File: src/rtl/rx_word_arbiter_1553.sv
// rtl/rx_word_arbiter_1553.sv - N-channel 1553 receive-word capture, round-robin arbitration, shared FWFT FIFO
// Per-channel holding registers feed one tagged FIFO; late strobes on a busy channel are dropped and counted.
module rx_word_arbiter_1553 #(
  parameter  int NUM_CH     = 2,
  parameter  int DWIDTH     = 16,
  parameter  int FIFO_DEPTH = 16,
  localparam int CH_W       = (NUM_CH > 1) ? $clog2(NUM_CH) : 1,
  localparam int CNT_W      = $clog2(FIFO_DEPTH) + 1
) (
  input  logic                     clk_out,
  input  logic                     reset_slow,
  input  logic [NUM_CH-1:0]        ch_enable,
  input  logic [NUM_CH-1:0]        rx_dval,
  input  logic [NUM_CH-1:0]        rx_csw,
  input  logic [NUM_CH-1:0]        rx_dw,
  input  logic [NUM_CH-1:0]        rx_perr,
  input  logic [NUM_CH*DWIDTH-1:0] rx_dword,
  output logic                     out_valid,
  input  logic                     out_ready,
  output logic [DWIDTH-1:0]        out_word,
  output logic [CH_W-1:0]          out_ch,
  output logic                     out_csw,
  output logic                     out_dw,
  output logic                     out_perr,
  output logic [CNT_W-1:0]         fifo_count,
  output logic [NUM_CH-1:0]        drop_pulse,
  output logic [NUM_CH*8-1:0]      drop_cnt
);

  localparam int AW    = $clog2(FIFO_DEPTH);
  localparam int TAG_W = CH_W + 3;

  // Holding registers: flags packed as {perr, csw, dw}
  logic [NUM_CH-1:0] hold_v_q, hold_v_d;
  logic [DWIDTH-1:0] hold_word_q [NUM_CH];
  logic [DWIDTH-1:0] hold_word_d [NUM_CH];
  logic [2:0]        hold_flag_q [NUM_CH];
  logic [2:0]        hold_flag_d [NUM_CH];

  logic [CH_W-1:0]   rr_q, rr_d;

  logic [DWIDTH-1:0] mem_word_q [FIFO_DEPTH];
  logic [DWIDTH-1:0] mem_word_d [FIFO_DEPTH];
  logic [TAG_W-1:0]  mem_tag_q  [FIFO_DEPTH];
  logic [TAG_W-1:0]  mem_tag_d  [FIFO_DEPTH];
  logic [AW-1:0]     wr_ptr_q, wr_ptr_d;
  logic [AW-1:0]     rd_ptr_q, rd_ptr_d;
  logic [CNT_W-1:0]  count_q, count_d;

  logic [NUM_CH-1:0] drop_pulse_q, drop_pulse_d;
  logic [7:0]        drop_cnt_q [NUM_CH];
  logic [7:0]        drop_cnt_d [NUM_CH];

  logic [NUM_CH-1:0] capture;
  logic              pop;
  logic              push_ok;
  logic              gnt_v;
  logic [CH_W-1:0]   gnt_idx;
  logic [TAG_W-1:0]  head_tag;

  assign capture = rx_dval & ch_enable;
  assign pop     = (count_q != '0) && out_ready;
  // A full FIFO still accepts a write when the head leaves in the same cycle
  assign push_ok = (count_q != CNT_W'(FIFO_DEPTH)) || pop;

  always_comb begin
    int              j;
    logic [CH_W-1:0] idx;
    gnt_v   = 1'b0;
    gnt_idx = '0;
    j       = 0;
    idx     = '0;
    for (int k = 0; k < NUM_CH; k++) begin
      j = int'(rr_q) + k;
      if (j >= NUM_CH) j = j - NUM_CH;
      idx = CH_W'(j);
      if (!gnt_v && hold_v_q[idx] && push_ok) begin
        gnt_v   = 1'b1;
        gnt_idx = idx;
      end
    end
  end

  always_comb begin
    logic granted;
    hold_v_d     = hold_v_q;
    hold_word_d  = hold_word_q;
    hold_flag_d  = hold_flag_q;
    drop_pulse_d = '0;
    drop_cnt_d   = drop_cnt_q;
    granted      = 1'b0;
    for (int i = 0; i < NUM_CH; i++) begin
      granted = gnt_v && (gnt_idx == CH_W'(i));
      if (capture[i] && hold_v_q[i] && !granted) begin
        drop_pulse_d[i] = 1'b1;
        if (drop_cnt_q[i] != 8'hFF) drop_cnt_d[i] = drop_cnt_q[i] + 8'd1;
      end else if (capture[i]) begin
        hold_v_d[i]    = 1'b1;
        hold_word_d[i] = rx_dword[i*DWIDTH +: DWIDTH];
        hold_flag_d[i] = {rx_perr[i], rx_csw[i], rx_dw[i]};
      end else if (granted) begin
        hold_v_d[i] = 1'b0;
      end
    end
  end

  always_comb begin
    rr_d = rr_q;
    if (gnt_v) rr_d = (int'(gnt_idx) == NUM_CH - 1) ? '0 : gnt_idx + 1'b1;
  end

  always_comb begin
    mem_word_d = mem_word_q;
    mem_tag_d  = mem_tag_q;
    wr_ptr_d   = wr_ptr_q;
    rd_ptr_d   = rd_ptr_q;
    count_d    = count_q;
    if (gnt_v) begin
      mem_word_d[wr_ptr_q] = hold_word_q[gnt_idx];
      mem_tag_d[wr_ptr_q]  = {gnt_idx, hold_flag_q[gnt_idx]};
      wr_ptr_d             = wr_ptr_q + 1'b1;
    end
    if (pop) rd_ptr_d = rd_ptr_q + 1'b1;
    case ({gnt_v, pop})
      2'b10:   count_d = count_q + 1'b1;
      2'b01:   count_d = count_q - 1'b1;
      default: count_d = count_q;
    endcase
  end

  always_ff @(posedge clk_out or posedge reset_slow) begin
    if (reset_slow) begin
      hold_v_q     <= '0;
      rr_q         <= '0;
      wr_ptr_q     <= '0;
      rd_ptr_q     <= '0;
      count_q      <= '0;
      drop_pulse_q <= '0;
      for (int i = 0; i < NUM_CH; i++) begin
        hold_word_q[i] <= '0;
        hold_flag_q[i] <= '0;
        drop_cnt_q[i]  <= '0;
      end
      for (int e = 0; e < FIFO_DEPTH; e++) begin
        mem_word_q[e] <= '0;
        mem_tag_q[e]  <= '0;
      end
    end else begin
      hold_v_q     <= hold_v_d;
      hold_word_q  <= hold_word_d;
      hold_flag_q  <= hold_flag_d;
      rr_q         <= rr_d;
      mem_word_q   <= mem_word_d;
      mem_tag_q    <= mem_tag_d;
      wr_ptr_q     <= wr_ptr_d;
      rd_ptr_q     <= rd_ptr_d;
      count_q      <= count_d;
      drop_pulse_q <= drop_pulse_d;
      drop_cnt_q   <= drop_cnt_d;
    end
  end

  // Head is read straight out of the storage array, so it only moves on a pop
  assign head_tag   = mem_tag_q[rd_ptr_q];
  assign out_valid  = (count_q != '0);
  assign out_word   = mem_word_q[rd_ptr_q];
  assign out_ch     = head_tag[TAG_W-1:3];
  assign out_perr   = head_tag[2];
  assign out_csw    = head_tag[1];
  assign out_dw     = head_tag[0];
  assign fifo_count = count_q;
  assign drop_pulse = drop_pulse_q;

  always_comb begin
    drop_cnt = '0;
    for (int i = 0; i < NUM_CH; i++) drop_cnt[i*8 +: 8] = drop_cnt_q[i];
  end

endmodule

File: config.mk
export PLATFORM = asap7
export DESIGN_NAME = rx_word_arbiter_1553
export DESIGN_NICKNAME = d
export VERILOG_FILES = /design/src/rtl/rx_word_arbiter_1553.sv
export SDC_FILE = /design/constraint.sdc
export NUM_CORES = 1
export LEC_CHECK = 0
export BUFFER_PORTS_ARGS = -buffer_cell BUFx2_ASAP7_75t_R
export CAP_MARGIN = 10
export CORE_ASPECT_RATIO = 2
export CORE_MARGIN = 2.5
export CORE_UTILIZATION = 55
export CORNER = BC
export CTS_BUF_LIST = BUFx16f_ASAP7_75t_R
export CTS_CLUSTER_SIZE = 8
export DETAILED_ROUTE_END_ITERATION = 7
export PLACE_DENSITY = 0.8
export SETUP_SLACK_MARGIN = 40.0
export SLEW_MARGIN = 20
export SYNTH_ARGS = -nofsm -noshare
export SYNTH_HDL_FRONTEND = slang
export SYNTH_SLANG_ARGS = --single-unit
File: constraint.sdc
# times in ps, capacitances in fF
create_clock -name clk_out -period 1460 [get_ports clk_out]
set_input_delay 146 -clock clk_out [delete_from_list [all_inputs] [get_ports clk_out]]
set_output_delay 146 -clock clk_out [all_outputs]
set_load 5 [all_outputs]
File: asap7_excerpts/config.mk
# Excerpt of asap7/config.mk
# The design's config.mk overrides what is set with ?=.
export DONT_USE_CELLS          = *x1p*_ASAP7* *xp*_ASAP7*
export DONT_USE_CELLS          += SDF* ICG*
export PLACE_DENSITY ?= 0.60
export MIN_ROUTING_LAYER       ?= M2
export MIN_CLK_ROUTING_LAYER   ?= M4
export MAX_ROUTING_LAYER       ?= M7
File: asap7_excerpts/tech.lef
# Excerpt of asap7/lef/asap7_tech_1x_201209.lef
LAYER M2
  TYPE ROUTING ;
  DIRECTION HORIZONTAL ;
  WIDTH 0.018 ;
  PITCH 0.045 0.036 ;
END M2
LAYER M3
  TYPE ROUTING ;
  DIRECTION VERTICAL ;
  PITCH 0.036 ;
  WIDTH 0.018 ;
END M3
LAYER M4
  TYPE ROUTING ;
  DIRECTION HORIZONTAL ;
  PITCH 0.048 ;
  WIDTH 0.024 ;
END M4
LAYER M5
  TYPE ROUTING ;
  DIRECTION VERTICAL ;
  PITCH 0.048 ;
  WIDTH 0.024 ;
END M5
LAYER M6
  TYPE ROUTING ;
  DIRECTION HORIZONTAL ;
  PITCH 0.064 ;
  WIDTH 0.032 ;
END M6
LAYER M7
  TYPE ROUTING ;
  DIRECTION VERTICAL ;
  PITCH 0.064 ;
  WIDTH 0.032 ;
  TYPE ROUTING ;
  DIRECTION VERTICAL ;
END M7
# Excerpt of asap7/lef/asap7sc7p5t_28_R_1x_220121a.lef
SITE asap7sc7p5t
  CLASS CORE ;
  SIZE 0.054 BY 0.270 ;
END asap7sc7p5t
File: asap7_excerpts/setRC.tcl
# Excerpt of asap7/setRC.tcl
# kohm/um and fF/um, for estimates until the routed wires are extracted.
set_layer_rc -layer M2 -resistance 4.62311E-02 -capacitance 1.84542E-01
set_layer_rc -layer M3 -resistance 3.63251E-02 -capacitance 1.53955E-01
set_layer_rc -layer M4 -resistance 2.03083E-02 -capacitance 1.89434E-01
set_layer_rc -layer M5 -resistance 1.93005E-02 -capacitance 1.71593E-01
set_layer_rc -layer M6 -resistance 1.18619E-02 -capacitance 1.76146E-01
set_layer_rc -layer M7 -resistance 1.25311E-02 -capacitance 1.47030E-01
set_wire_rc -signal -resistance 3.23151E-02 -capacitance 1.73323E-01
set_wire_rc -clock -resistance 5.13971E-02 -capacitance 1.44549E-01
File: asap7_excerpts/cells.lib
/* Parts of the Liberty data used for synthesis and timing (excerpt, values as in the source).
   Cells: for some kinds of gate, the type with the most total area after synthesis (run 1). Some
   cells of the worst setup path after synthesis (run 1) are included. Delay tables are given for
   some arcs of that path, cut to the rows and columns near its slews and loads. Units and nominal
   conditions, the same in each file, are given once. Everything else is left out. */
/* asap7/lib/NLDM/asap7sc7p5t_AO_RVT_FF_nldm_211120.lib.gz */
library (asap7sc7p5t_AO_RVT_FF_nldm_211120) {
  delay_model : table_lookup;
  capacitive_load_unit (1,ff);
  leakage_power_unit : "1pW";
  time_unit : "1ps";
  voltage_unit : "1V";
  nom_temperature : 0;
  nom_voltage : 0.77;
  operating_conditions (PVT_0P77V_0C) {
    process : 1;
    temperature : 0;
    voltage : 0.77;
  }
  lu_table_template (delay_template_7x7_x1) {
    variable_1 : input_net_transition;
    variable_2 : total_output_net_capacitance;
  }
  cell (AO21x1_ASAP7_75t_R) {
    area : 0.08748;
    pin (Y) {
      direction : output;
      function : "(A1 * A2) + (B)";
      max_capacitance : 46.08;
      timing () {
        related_pin : "A1";
        timing_sense : positive_unate;
        timing_type : combinational;
        cell_fall (delay_template_7x7_x1) {
          index_1 ("10, 20, 40");
          index_2 ("0.72, 1.44, 2.88");
          values ( \
            "15.7496, 17.9323, 21.7202", \
            "18.6259, 20.8265, 24.6215", \
            "22.8343, 25.0844, 28.9883" \
          );
        }
      }
      timing () {
        related_pin : "A2";
        timing_sense : positive_unate;
        timing_type : combinational;
        cell_fall (delay_template_7x7_x1) {
          index_1 ("5, 10");
          index_2 ("0.72, 1.44, 2.88, 5.76, 11.52");
          values ( \
            "13.5205, 15.6911, 19.4653, 26.3651, 39.7711", \
            "14.8948, 17.0571, 20.8193, 27.7271, 41.1169" \
          );
        }
      }
    }
    pin (A1) {
      direction : input;
      capacitance : 0.620008;
    }
    pin (A2) {
      direction : input;
      capacitance : 0.634173;
    }
    pin (B) {
      direction : input;
      capacitance : 0.634463;
    }
  }
}
/* asap7/lib/NLDM/asap7sc7p5t_INVBUF_RVT_FF_nldm_220122.lib.gz */
library (asap7sc7p5t_INVBUF_RVT_FF_nldm_211120) {
  lu_table_template (delay_template_7x7_x1) {
    variable_1 : input_net_transition;
    variable_2 : total_output_net_capacitance;
  }
  cell (BUFx2_ASAP7_75t_R) {
    area : 0.0729;
    pin (Y) {
      direction : output;
      function : "A";
      max_capacitance : 92.16;
      timing () {
        related_pin : "A";
        timing_sense : positive_unate;
        timing_type : combinational;
        cell_fall (delay_template_7x7_x1) {
          index_1 ("10, 20, 40");
          index_2 ("2.88, 5.76, 11.52");
          values ( \
            "17.2451, 21.0313, 27.9712", \
            "20.3794, 24.1683, 31.066", \
            "25.2633, 29.1814, 36.1697" \
          );
        }
      }
    }
    pin (A) {
      direction : input;
      capacitance : 0.577042;
    }
  }
}
/* asap7/lib/NLDM/asap7sc7p5t_OA_RVT_FF_nldm_211120.lib.gz */
library (asap7sc7p5t_OA_RVT_FF_nldm_211120) {
  cell (OA21x2_ASAP7_75t_R) {
    area : 0.10206;
    leakage_power () {
      value : 118.393;
    }
    pin (Y) {
      direction : output;
      function : "(A1 * B) + (A2 * B)";
      max_capacitance : 92.16;
    }
    pin (A1) {
      direction : input;
      capacitance : 0.618357;
    }
    pin (A2) {
      direction : input;
      capacitance : 0.64849;
    }
    pin (B) {
      direction : input;
      capacitance : 0.636321;
    }
  }
}
/* asap7/lib/NLDM/asap7sc7p5t_SIMPLE_RVT_FF_nldm_211120.lib.gz */
library (asap7sc7p5t_SIMPLE_RVT_FF_nldm_250407) {
  cell (NAND2x1_ASAP7_75t_R) {
    area : 0.08748;
    cell_leakage_power : 73.0228;
    leakage_power () {
      value : 73.0228;
    }
    pin (Y) {
      direction : output;
      function : "(!A) + (!B)";
      max_capacitance : 46.08;
    }
    pin (A) {
      direction : input;
      capacitance : 1.07898;
    }
    pin (B) {
      direction : input;
      capacitance : 1.08055;
    }
  }
}
/* asap7/lib/NLDM/asap7sc7p5t_SEQ_RVT_FF_nldm_220123.lib */
library (asap7sc7p5t_SEQ_RVT_FF_nldm_220123) {
  lu_table_template (delay_template_7x7) {
    variable_1 : input_net_transition;
    variable_2 : total_output_net_capacitance;
  }
  cell (DFFASRHQNx1_ASAP7_75t_R) {
    area : 0.37908;
    leakage_power () {
      value : 190.671;
    }
    pin (QN) {
      direction : output;
      function : "IQN";
      max_capacitance : 46.08;
      timing () {
        related_pin : "CLK";
        timing_sense : non_unate;
        timing_type : rising_edge;
        cell_fall (delay_template_7x7) {
          index_1 ("5, 10");
          index_2 ("0.72, 1.44");
          values ( \
            "36.5224, 40.4407", \
            "38.0546, 41.9779" \
          );
        }
      }
    }
    pin (CLK) {
      direction : input;
      capacitance : 0.503152;
    }
    pin (D) {
      direction : input;
      capacitance : 0.623429;
    }
    pin (RESETN) {
      direction : input;
      capacitance : 0.802909;
    }
    pin (SETN) {
      direction : input;
      capacitance : 1.16446;
    }
    ff (IQN,IQNN) {
      clear : "!SETN";
      clocked_on : "CLK";
      next_state : "!D";
      preset : "!RESETN";
    }
  }
}
# Yosys cells after proc, flatten, opt, wreduce, memory -nomap -nowiden
# Index checks and enable logic that the tools add are counted.
dict set report classes {
  n_reduce_logical 25
  addsub 10
  order_cmp 8
  bitwise_logic 7
  n_mux 36
  n_eq_ne 5
}
# operator n
set op_table {}
lappend op_table {{$bwmux 256} 1}
lappend op_table {{$mux 16} 6}
lappend op_table {{$bmux 16 s4} 1}
lappend op_table {{$bwmux 64} 1}
lappend op_table {{$demux 16 s4} 1}
lappend op_table {{$mux 1} 17}
lappend op_table {{$add 8x1->8 const B} 2}
lappend op_table {{$bmux 4 s4} 1}
lappend op_table {{$demux 4 s4} 1}
lappend op_table {{$ne 8x8->1 const B} 2}
lappend op_table {{$mux 4} 3}
lappend op_table {{$reduce_and 2->1} 6}
lappend op_table {{$logic_and 1x1->1} 11}
lappend op_table {{$ge 5x5->1 const B} 2}
lappend op_table {{$not 4->5} 2}
lappend op_table {{$pmux 5 s2} 1}
lappend op_table {{$mux 3} 3}
lappend op_table {{$add 4x1->4 const B} 2}
lappend op_table {{$reduce_bool 2->1} 3}
lappend op_table {{$add 5x1->5 const B} 1}
lappend op_table {{$lt 5x1->1 const B} 1}
lappend op_table {{$ne 5x5->1 const B} 1}
lappend op_table {{$reduce_bool 5->1} 1}
lappend op_table {{$sub 5x1->5 const B} 1}
lappend op_table {{other kinds (13)} 20}
dict set report word_totals {
  wordCells 136
  output_inout_bits 44
  inputBits 45
  regBits 392
}

# Depth between registers and ports, before layout
# Gate-level depths: netlist (run 1).
dict set report logic_depth {
  depth_word 16
  depth_mapped 9
  ltp_nobuf 8
}

# Least setup slack after synthesis (run 1)
# OpenSTA, ideal clock, no wires.
dict set report synth_timing {
  path_type {flip-flop to output port}
  start {register rd_ptr_q[0]}
  end {output out_csw}
  arrival_ps 192.7
  required_time_ps 1314.0
  setup_slack_ps 1121.3
  n_path_buf 4
  stages_incl_launch_ff 8
  path_cell_list {DFFASRHQNx1 > BUFx2 > BUFx2 > BUFx2 > BUFx2 > AO21x1 > AO21x1 > AO21x1}
}
dict set report synth_via {
  elab_chain_len 4
}
# item line_no
set synth_rtl {}
lappend synth_rtl {{start: declaration} 47} ;# logic [AW-1:0] rd_ptr_q, rd_ptr_d;
lappend synth_rtl {{start signal: assignment} 156} ;# rd_ptr_q <= rd_ptr_d;
lappend synth_rtl {{$not 4->5 (not written as such)} 164} ;# assign head_tag = mem_tag_q[rd_ptr_q];
lappend synth_rtl {{$bmux 4 s4} 164}
lappend synth_rtl {{$mux 4 (not written as such) (2 in a row)} 164}
lappend synth_rtl {{end: declaration} 22} ;# output logic out_csw,
# Every way passes these cells. The select of a mux whose other input is x is not followed.

# Final worst setup path (run 1)
dict set report layout_timing {
  start {register rd_ptr_q[1]}
  end {output out_word[9]}
}
dict set report layout_via {
  elab_chain_len 4
}
# item line_no
set layout_rtl {}
lappend layout_rtl {{$not 4->5 (not written as such)} 166} ;# assign out_word = mem_word_q[rd_ptr_q];
lappend layout_rtl {{$bmux 16 s4} 166}
lappend layout_rtl {{$mux 16 (not written as such) (2 in a row)} 166}
lappend layout_rtl {{end: declaration} 20} ;# output logic [DWIDTH-1:0] out_word,
# Every way passes these cells. The select of a mux whose other input is x is not followed.

# Use of the excerpt's cells after synthesis (run 1)
# cell_type n area_um2
set synth_cells_by_type {}
lappend synth_cells_by_type {DFFASRHQNx1 392 148.599}
lappend synth_cells_by_type {NAND2x1 345 30.181}
lappend synth_cells_by_type {OA21x2 217 22.147}
lappend synth_cells_by_type {AO21x1 212 18.546}
lappend synth_cells_by_type {BUFx2 140 10.206}
lappend synth_cells_by_type {{types not in the excerpt (27)} 768 68.570}
lappend synth_cells_by_type {total 2074 298.248}

# Cell delays on the worst setup path before layout (run 1)
# OpenSTA, ideal clock, no wires.
dict set report synth_launch {
  path_type {flip-flop to output port}
  launch_clk_at_ps 0.0
}
# cell_type pins edge_in_out input_slew_ps fanout load_fF cell_delay_ps
set synth_path_arcs {}
lappend synth_path_arcs {DFFASRHQNx1 {CLK to QN} {rise to fall} 0.0 2 1.15 37.3}
lappend synth_path_arcs {BUFx2 {A to Y} {fall to fall} 17.2 10 5.87 23.4}
lappend synth_path_arcs {BUFx2 {A to Y} {fall to fall} 17.7 10 7.64 25.7}
lappend synth_path_arcs {BUFx2 {A to Y} {fall to fall} 21.9 10 5.66 24.5}
lappend synth_path_arcs {BUFx2 {A to Y} {fall to fall} 17.3 10 6.73 24.5}
lappend synth_path_arcs {AO21x1 {A1 to Y} {fall to fall} 19.7 1 0.63 18.3}
lappend synth_path_arcs {AO21x1 {A2 to Y} {fall to fall} 7.1 1 0.63 13.8}
lappend synth_path_arcs {AO21x1 {A2 to Y} {fall to fall} 7.0 1 5.00 25.1}
dict set report synth_capture {
  arrival_ps 192.7
  required_time_ps 1314.0
  setup_slack_ps 1121.3
}

==> results_dict.tcl, run 1 <==
set metrics [dict create \
    outcome "completed" \
    fin_crit_sh_pct 40.7 \
    r2r_cells 5 \
    numPortBuffers 88 \
    grt_pass1_wl_mm 10.2 \
    synth_cells 2074 \
    finalSetupViolCount 0 \
    synth_area_um2 298 \
    routedWlPerCell_um 2.39 \
    crit_required_ps 1314 \
    hold_violations 0 \
    first_global_vias 18692 \
    cpPeakStageDelay_ps 110 \
    drt_pre_antenna_iters 4 \
    die_y_um 37.9 \
    hold_path_depth 1 \
    rsz0062_at_grt "false" \
    gp_congestion 0.549 \
    multiInputGateArea_um2 128 \
    async_flop_share_pct 100 \
    wl_m4_um 793 \
    tritoncts "built" \
    dieArea_um2 814 \
    htreeDepth 2 \
    leakagePower_nw 170 \
    top_layer_used "M5" \
    worstSetupStartpointType "register" \
    ant_nets 0 \
    postCtsHoldBufs 0 \
    slew_headroom_pct 24.3 \
    crit_path_end_kind "primary output" \
    criticalPathCategory "reg -> out" \
    ios 89 \
    root_buffer "BUFx16f" \
    cp.arrival_ps 449 \
    tightestPinTransition_ps 242 \
    ys_types 32 \
    intPower_mw 1.60 \
    regArea_um2 149 \
    switching_share_pct 36.2 \
    drive_gt1_share_pct 25.3 \
    cts_buffer_depth 3 \
    synth_seq_cells 392 \
    fmax_mhz 1680 \
    p_comb_share_pct 45.7 \
    maxCapViolCount 0 \
    fill_cells 2684 \
    cts.clk_slew.worst_paths_ps 8 \
    seq_area_frac_synth_pct 49.8 \
    pre_cts_ws_ps 943 \
    fin_ws_ps 865 \
    placed_area_um2 318 \
    cts_buffers 54 \
    ys.flop_type "DFFASRHQNx1" \
    avgSynthCellArea_um2 0.144 \
    power_switching_uw 908 \
    synth-warning-count 1 \
    clock_skew_ps 9.07 \
    grt-ovfl-total 0 \
    path_max_fanout 123 \
    vias_per_cell 7.41 \
    diodes 0 \
    grt_use_total_pct 9.51 \
    clkLatencyLatePin_ps 68 \
    clkPwrFrac_pct 20.7 \
    remaining_drc_errors 0 \
    p_seq_share_pct 33.6 \
    crit_chain "BUFx6f, INVx2, OA211x2, OR3x1, AND3x1, AO21x1, BUFx2" \
    cp_slowest_cell "INVx2" \
    dr_wl_m3_mm 3.57 \
    cts_resized 0 \
    cts_sinks 392 \
    initialDrtViolationCount 514 \
    hpwlAfterDp_mm 3.92 \
    peakVddDrop_uv 2890 \
    start_util_pct 55.6 \
    syn2layout_area_growth_pct 13.1 \
    fin_nets 2519 \
    wl_m2_mm 1.98 \
    route.vias.total 20131 \
    power_density_nw_per_um2 7430 \
    fin_crit_ps 595 \
    final_area_um2 337 \
    core_area_um2 536 \
    wl_mm 6.49 \
    hp-class "reg -> reg" \
    fin_tns_setup_ps 0 \
    p_total_mw 2.51 \
    slew_violations 0 \
    postCtsSetupRepairBufs 0 \
    num_rows 121 \
    dieWidth_um 21.5 \
    final_core_util_pct 62.9 \
    grt_max_degree 136 \
]
[worst paths after layout]
| check | start | slack [ps] | endpoint |
|---|---|---|---|
| max | rd_ptr_q[1] | 865 | out_word[9] |
| min | drop_cnt[15] | 42 | drop_cnt[15] |
| max reg2reg | fifo_count[3] | 1129 | hold_word_q[9] |
| min reg2reg | drop_cnt[15] | 42 | drop_cnt[15] |
| max in group asynchronous | reset_slow | 1049 | mem_tag_q[34] |
| min in group asynchronous | reset_slow | 99 | hold_word_q[25] |
[cell type report]
| type | count | area share (%) |
|---|---|---|
| repair buffers | 120 | 3.10 |
| clock buffers | 54 | 5.14 |
| tie cells | 392 | 5.08 |
| flip-flops and latches | 392 | 44.1 |
| multi-input cells | 1333 | 38.0 |
| well taps | 242 | 2.09 |
| inverters | 180 | 2.35 |
| clock inverters | 3 | 0.199 |
[critical path, delay by kind of cell (launching register included)]
kind	cells	cell delay, ps
simple gates	2	35
buf+inv	3	179
compound gates	2	92
flops	1	41
[flip-flops by register name, summed over array words and instances (netlist names)]
signal,flops
mem_word_q,256
mem_tag_q,64
hold_word_q,32
drop_cnt,16
hold_flag_q,6
fifo_count,5
rd_ptr_q,4
wr_ptr_q,4
drop_pulse,2
hold_v_q,2
rr_q,1
[through the flow]
stage | hold slack, ps | instances
finish | 41.9 | 2716
global route | 42.6 | 2716
CTS | 40.7 | 2710
detailed placement | 40.0 | 2653
global placement | 39.2 | 2653
floorplan | 37.6 | 2465
[power groups by stage]
stage          sequential, mW  combinational, mW  clock (mW)
2_1_floorplan           0.840               1.03           0
3_3_place_gp            0.843               1.12           0
3_5_place_dp            0.847               1.13           0
4_1_cts                 0.843               1.14       0.521
5_1_grt                 0.854               1.19       0.536
6_report                0.843               1.15       0.518
[kinds of logic (layout without fill, tap and decap cells)]
group           Yosys count  after routing  share of synthesized area (%)
compound gates          638            638                           21.8
xor+xnor                 21             21                           1.13
fa+ha+maj                 1              1                         0.0684
buf+inv                 348            357                           7.23
flops                   392            392                           49.8
other cells               1            392                         0.0147
simple gates            673            673                           20.0
[metal layers]
metal  vias to the layer above  GRT usage, %
M5                           0          1.82
M6                           0             0
M3                        1392          21.7
M1                        7207             -
M4                         113          2.86
M7                           -             0
M2                       11419          19.5
[synth_stat cells, types with 10 or more instances]
| cell type | instances | share of area (%) |
|---|---|---|
| BUFx3 | 10 | 0.29 |
| AO21x2 | 18 | 0.62 |
| OA211x2 | 140 | 5.5 |
| OAI21x1 | 24 | 0.94 |
| DFFASRHQNx1 | 392 | 50 |
| OR4x1 | 11 | 0.38 |
| OR2x2 | 24 | 0.70 |
| NOR2x1 | 171 | 5.0 |
| INVx1 | 180 | 2.6 |
| OR3x1 | 50 | 1.5 |
| AND3x1 | 28 | 0.82 |
| NAND2x1 | 345 | 10 |
| OA21x2 | 217 | 7.4 |
| AOI21x1 | 22 | 0.86 |
| BUFx2 | 140 | 3.4 |
| AO21x1 | 212 | 6.2 |
| AND2x2 | 26 | 0.76 |
| XNOR2x2 | 21 | 1.1 |
| BUFx6f | 17 | 0.83 |
[cell usage in the layout, fill, tap and decap left out, types with 7 or more instances in the layout]
master         n
INVx1        178
OR5x1          7
OR2x2         24
XNOR2x2       21
AO21x1       212
DFFASRHQNx1  392
BUFx3         21
AOI21x1       22
AO21x2        18
OA21x2       217
OA211x2      140
OR3x1         50
AND2x2        26
BUFx16f       56
TIEHIx1      392
OAI21x1       24
BUFx2         88
OR4x1         11
AND3x1        28
NOR2x1       171
NAND2x1      345
No activity file was read; power rests on OpenSTA's default activity.
==> inputs of run 2 (changes only) <==
==> constraint.sdc (replaced) <==
# times in ps, capacitances in fF
create_clock -name clk_out -period 600 [get_ports clk_out]
set_input_delay 60 -clock clk_out [delete_from_list [all_inputs] [get_ports clk_out]]
set_output_delay 60 -clock clk_out [all_outputs]
set_load 5 [all_outputs]
==> results_dict.tcl, run 2 (same netlist as run 1, synthesis figures left out) <==
set metrics [dict create \
    outcome "completed" \
    grt_use_total_pct 9.21 \
    slew_headroom_pct 19.3 \
    rsz0062_at_grt "false" \
    hold_violations 0 \
    reg_top3 "mem_word_q (256), mem_tag_q (64), hold_word_q (32)" \
    die_y_um 37.9 \
    route.vias.total 19781 \
    ant_nets 0 \
    fin_crit_sh_pct 79.9 \
    drt_pre_antenna_iters 6 \
    peakVddDrop_uv 7350 \
    cts_buffer_depth 3 \
    hpwlAfterDp_mm 3.83 \
    power_density_nw_per_um2 18100 \
    core_area_um2 536 \
    wl_m2_mm 1.98 \
    drive_gt1_share_pct 25.5 \
    fin_nets 2524 \
    largest_reg_flops 256 \
    first_global_vias 18206 \
    start_util_pct 55.6 \
    remaining_drc_errors 0 \
    fill_cells 2667 \
    fin_tns_setup_ps 0 \
    criticalPathCategory "reg -> out" \
    dieWidth_um 21.5 \
    placed_area_um2 318 \
    wl_mm 6.33 \
    path_max_fanout 29 \
    grt-ovfl-total 0 \
    leakagePower_nw 172 \
    num_rows 121 \
    syn2layout_area_growth_pct 13.3 \
    final_area_um2 338 \
    hp-class "in -> reg" \
    routedWlPerCell_um 2.33 \
    vias_per_cell 7.27 \
    slew_violations 0 \
    cp.arrival_ps 419 \
    wl_m4_um 798 \
    ios 89 \
    largest_register "mem_word_q" \
    cts_sinks 392 \
    place_inst 2656 \
    dieArea_um2 814 \
    postCtsSetupRepairBufs 0 \
    root_buffer "BUFx16f" \
    cts_resized 0 \
    htreeDepth 2 \
    clock_skew_ps 8.11 \
    tritoncts "built" \
    initialDrtViolationCount 558 \
    postCtsHoldBufs 0 \
    tightestPinTransition_ps 258 \
    final_cell_count_no_fill 2721 \
    grt_max_degree 123 \
    clkLatencyLatePin_ps 64 \
    fin_crit_ps 479 \
    finalSetupViolCount 0 \
    crit_path_end_kind "primary output" \
    crit_required_ps 540 \
    grt_pass1_wl_mm 9.88 \
    cts.clk_slew.worst_paths_ps 8 \
    dr_wl_m3_mm 3.43 \
    cts_buffers 54 \
    maxCapViolCount 0 \
    diodes 0 \
    worstSetupStartpointType "register" \
    fmax_mhz 2090 \
    gp_congestion 0.559 \
    final_core_util_pct 63.0 \
    numPortBuffers 88 \
    mostFrequentLayoutCells "392 x DFFASRHQNx1, 392 x TIEHIx1, 345 x NAND2x1" \
]
## run 2: cell count changes in the layout (fill, tap and decap cells not counted)
cell,before,now
BUFx10,4,5
BUFx12,0,1
BUFx16f,56,57
BUFx3,21,22
BUFx6f,5,9
CKINVDCx12,1,0
INVx3,1,0
INVx6,0,1
INVx8,2,0
## run 2: stage by stage
| step | hold slack (ps) | setup WS, ps | total power, mW |
|---|---|---|---|
| 3_5_place_dp | 40.0 | 188 | 4.80 |
| 6_report | 10.6 | 121 | 6.11 |
| 3_3_place_gp | 39.3 | 191 | 4.77 |
| 5_1_grt | 4.88 | 108 | 6.29 |
| 4_1_cts | 3.33 | 119 | 6.09 |
| 2_1_floorplan | 37.6 | 167 | 4.52 |
## run 2: worst paths after layout
| check | start | to | slack (ps) | cells after the start |
|---|---|---|---|---|
| hold / removal | rx_dword[8] | hold_word_q[24] | 11 | 2 |
| setup reg to reg | fifo_count[3] | mem_tag_q[10] | 250 | 6 |
| min in group asynchronous | reset_slow | hold_word_q[27] | 16 | 2 |
| hold reg to reg | drop_cnt[15] | drop_cnt[15] | 40 | 1 |
| max in group asynchronous | reset_slow | hold_v_q[0] | 418 | 3 |
| setup / recovery | rd_ptr_q[0] | out_word[13] | 121 | 6 |
## run 2: metal layers
layer | GRT usage (%) | share of wire [%] | vias up
M6 | 0 | 0 | 0
M4 | 2.89 | 13 | 106
M3 | 20.4 | 54 | 1323
M2 | 19.7 | 31 | 11135
M7 | 0 | 0 | -
M5 | 1.61 | 2.0 | 0
M1 | - | - | 7217
## run 2: critical path, stage by stage (launching register included)
cell	delay, ps
DFFASRHQNx1	115
INVx1	96
OA211x2	64
AO21x1	17
AO21x1	15
AO21x1	18
BUFx2	22
## run 2: report_power, final
part / internal [mW] / total, mW / leakage [nW] / switching (mW)
Clock: 0.858 / 1.28 / 18.6 / 0.423
Combinational: 1.40 / 2.76 / 105 / 1.36
Sequential: 1.66 / 2.06 / 47.8 / 0.405
## run 2: area by class of cell
cell class              instances  area [um2]  share of cell area [%]
clock buffers                  57        18.3                    5.41
repair buffers                125        10.9                    3.23
inverters                     180        7.96                    2.36
well taps                     242        7.06                    2.09
flip-flops and latches        392         149                    44.0
multi-input cells            1333         128                    37.9
tie cells                     392        17.1                    5.07
==> inputs of run 3 (changes only) <==
--- a/config.mk
+++ b/config.mk
@@ -14,7 +14,7 @@
 export CTS_BUF_LIST = BUFx16f_ASAP7_75t_R
 export CTS_CLUSTER_SIZE = 8
 export DETAILED_ROUTE_END_ITERATION = 7
-export PLACE_DENSITY = 0.8
+export PLACE_DENSITY = 0.83
 export SETUP_SLACK_MARGIN = 40.0
 export SLEW_MARGIN = 20
 export SYNTH_ARGS = -nofsm -noshare
==> constraint.sdc (replaced) <==
# times in ps, capacitances in fF
create_clock -name clk_out -period 440 [get_ports clk_out]
set_input_delay 44 -clock clk_out [delete_from_list [all_inputs] [get_ports clk_out]]
set_output_delay 44 -clock clk_out [all_outputs]
set_load 5 [all_outputs]
==> results_dict.tcl, run 3 (same netlist as run 1, synthesis figures left out) <==
set metrics [dict create \
    power_density_nw_per_um2 24500 \
    r2r_cells 6 \
    rr_startpoint "fifo_count[2]" \
    start_util_pct 55.6 \
    dieWidth_um 21.5 \
    grt-ovfl-total 0 \
    ios 89 \
    root_buffer "BUFx16f" \
    clkPwrFrac_pct 21.0 \
    crit_required_ps 396 \
    finalSetupViolCount 0 \
    htreeDepth 2 \
    reg_top3 "mem_word_q (256), mem_tag_q (64), hold_word_q (32)" \
    diodes 0 \
    wl_mm 6.44 \
    criticalPathCategory "reg -> out" \
    core_area_um2 536 \
    largest_register "mem_word_q" \
    path_max_fanout 146 \
    hp-start "rx_dword[10]" \
    route.vias.total 20338 \
    ant_nets 0 \
    grt_max_degree 147 \
    r2r-end "mem_word_q[163]" \
    hp-class "in -> reg" \
    hpwlAfterDp_mm 3.93 \
    hold_path_depth 3 \
    largest_reg_flops 256 \
    p_comb_share_pct 45.7 \
    dieArea_um2 814 \
    cts_buffers 54 \
    cts_resized 0 \
    numPortBuffers 88 \
    fin_tns_setup_ps 0 \
    grt_use_total_pct 9.33 \
    drt_pre_antenna_iters 4 \
    clock_skew_ps 8.62 \
    intPower_mw 5.35 \
    cp.arrival_ps 369 \
    maxCapViolCount 0 \
    hold_violations 0 \
    min_to "hold_word_q[26]" \
    peakVddDrop_uv 16400 \
    cts_buffer_depth 3 \
    vias_per_cell 7.37 \
    slew_violations 0 \
    tightestPinTransition_ps 291 \
    critical_path.startpoint "rd_ptr_q[0]" \
    power_switching_mw 3.00 \
    final_core_util_pct 63.5 \
    first_global_vias 18880 \
    fin_crit_ps 413 \
    mostFrequentLayoutCells "392 x DFFASRHQNx1, 392 x TIEHIx1, 345 x NAND2x1" \
    cts_sinks 392 \
    switching_share_pct 35.9 \
    worstSetupStartpointType "register" \
    fin_nets 2561 \
    initialDrtViolationCount 568 \
    remaining_drc_errors 0 \
    syn2layout_area_growth_pct 14.2 \
    grt_pass1_wl_mm 10.0 \
    fmax_mhz 2420 \
    clkLatencyLatePin_ps 65 \
    r2r_slack_ps 124 \
    gp_congestion 0.559 \
    outcome "completed" \
    routedWlPerCell_um 2.33 \
    drive_gt1_share_pct 26.6 \
    fin_crit_sh_pct 94.0 \
    rsz0062_at_grt "false" \
    p_seq_share_pct 33.4 \
    leakagePower_nw 173 \
    crit_path_end_kind "primary output" \
    slew_headroom_pct 8.93 \
    cts.clk_slew.worst_paths_ps 8 \
    num_rows 121 \
    die_y_um 37.9 \
    tritoncts "built" \
]
==> run 3: cell count changes in the layout (fill, tap and decap cells not counted) <==
cell    before  now
INVx6        1    0
BUFx10       5    0
BUFx12       1    0
INVx8        0    1
BUFx6f       9   19
BUFx2       88  127
BUFx3       22   16
==> run 3: worst max path at each step <==
stage                                 to  slack (ps)  cells after the start
after global routing              out_ch          47                      6
final                        out_word[2]          27                      6
after CTS                         out_ch          72                      7
after floorplan              drop_cnt[0]         151                      1
after global placement    mem_word_q[81]         144                      6
after detailed placement  mem_word_q[81]         140                      6
==> run 3: power by group through the flow <==
stage | registers (mW) | clock network [mW] | logic (mW)
6_report | 2.79 | 1.75 | 3.82
3_3_place_gp | 2.78 | 0 | 3.73
4_1_cts | 2.78 | 1.76 | 3.79
2_1_floorplan | 2.74 | 0 | 3.41
3_5_place_dp | 2.80 | 0 | 3.76
5_1_grt | 2.82 | 1.80 | 3.96
==> run 3: critical path, stage by stage (launching register included) <==
cell and delay [ps]:
DFFASRHQNx1 49, BUFx6f 33, OA211x2 64, OA21x2 19
AO21x1 16, AO21x1 17, BUFx2 21
==> run 3: final cells by class <==
class | count | area, um2
Tie cell | 392 | 17.1
Clock buffer | 57 | 18.3
Multi-Input combinational cell | 1333 | 128
Timing Repair Buffer | 162 | 13.4
Sequential cell | 392 | 149
Inverter | 180 | 7.99
Fill cell | 2542 | 196
Tap cell | 242 | 7.06
==> run 3: timing repair <==
action                    in CTS  in global routing
hold endpoints to repair      50                  0
hold buffers                  39                  0
setup buffers                  0                  0
==> run 3: stage by stage <==
stage | cell area (um2) | power, mW | setup WS, ps | hold WS [ps] | instances
after CTS | 341 | 8.33 | 72.2 | 0.626 | 2758
after detailed placement | 319 | 6.56 | 140 | 41.2 | 2662
after global placement | 319 | 6.51 | 144 | 39.2 | 2662
final | 341 | 8.35 | 26.6 | 5.70 | 2758
after global routing | 341 | 8.58 | 47.1 | 3.30 | 2758
after floorplan | 315 | 6.15 | 151 | 37.6 | 2465
==> run 3: per-layer routing <==
metal  track usage [%]  wire, um  vias to the layer above
M7                   0         0                        -
M3                21.3      3490                     1528
M4                2.44       842                      129
M5                1.73       149                        0
M2                19.5      1950                    11390
M6                   0         0                        0
M1                   -         -                     7291
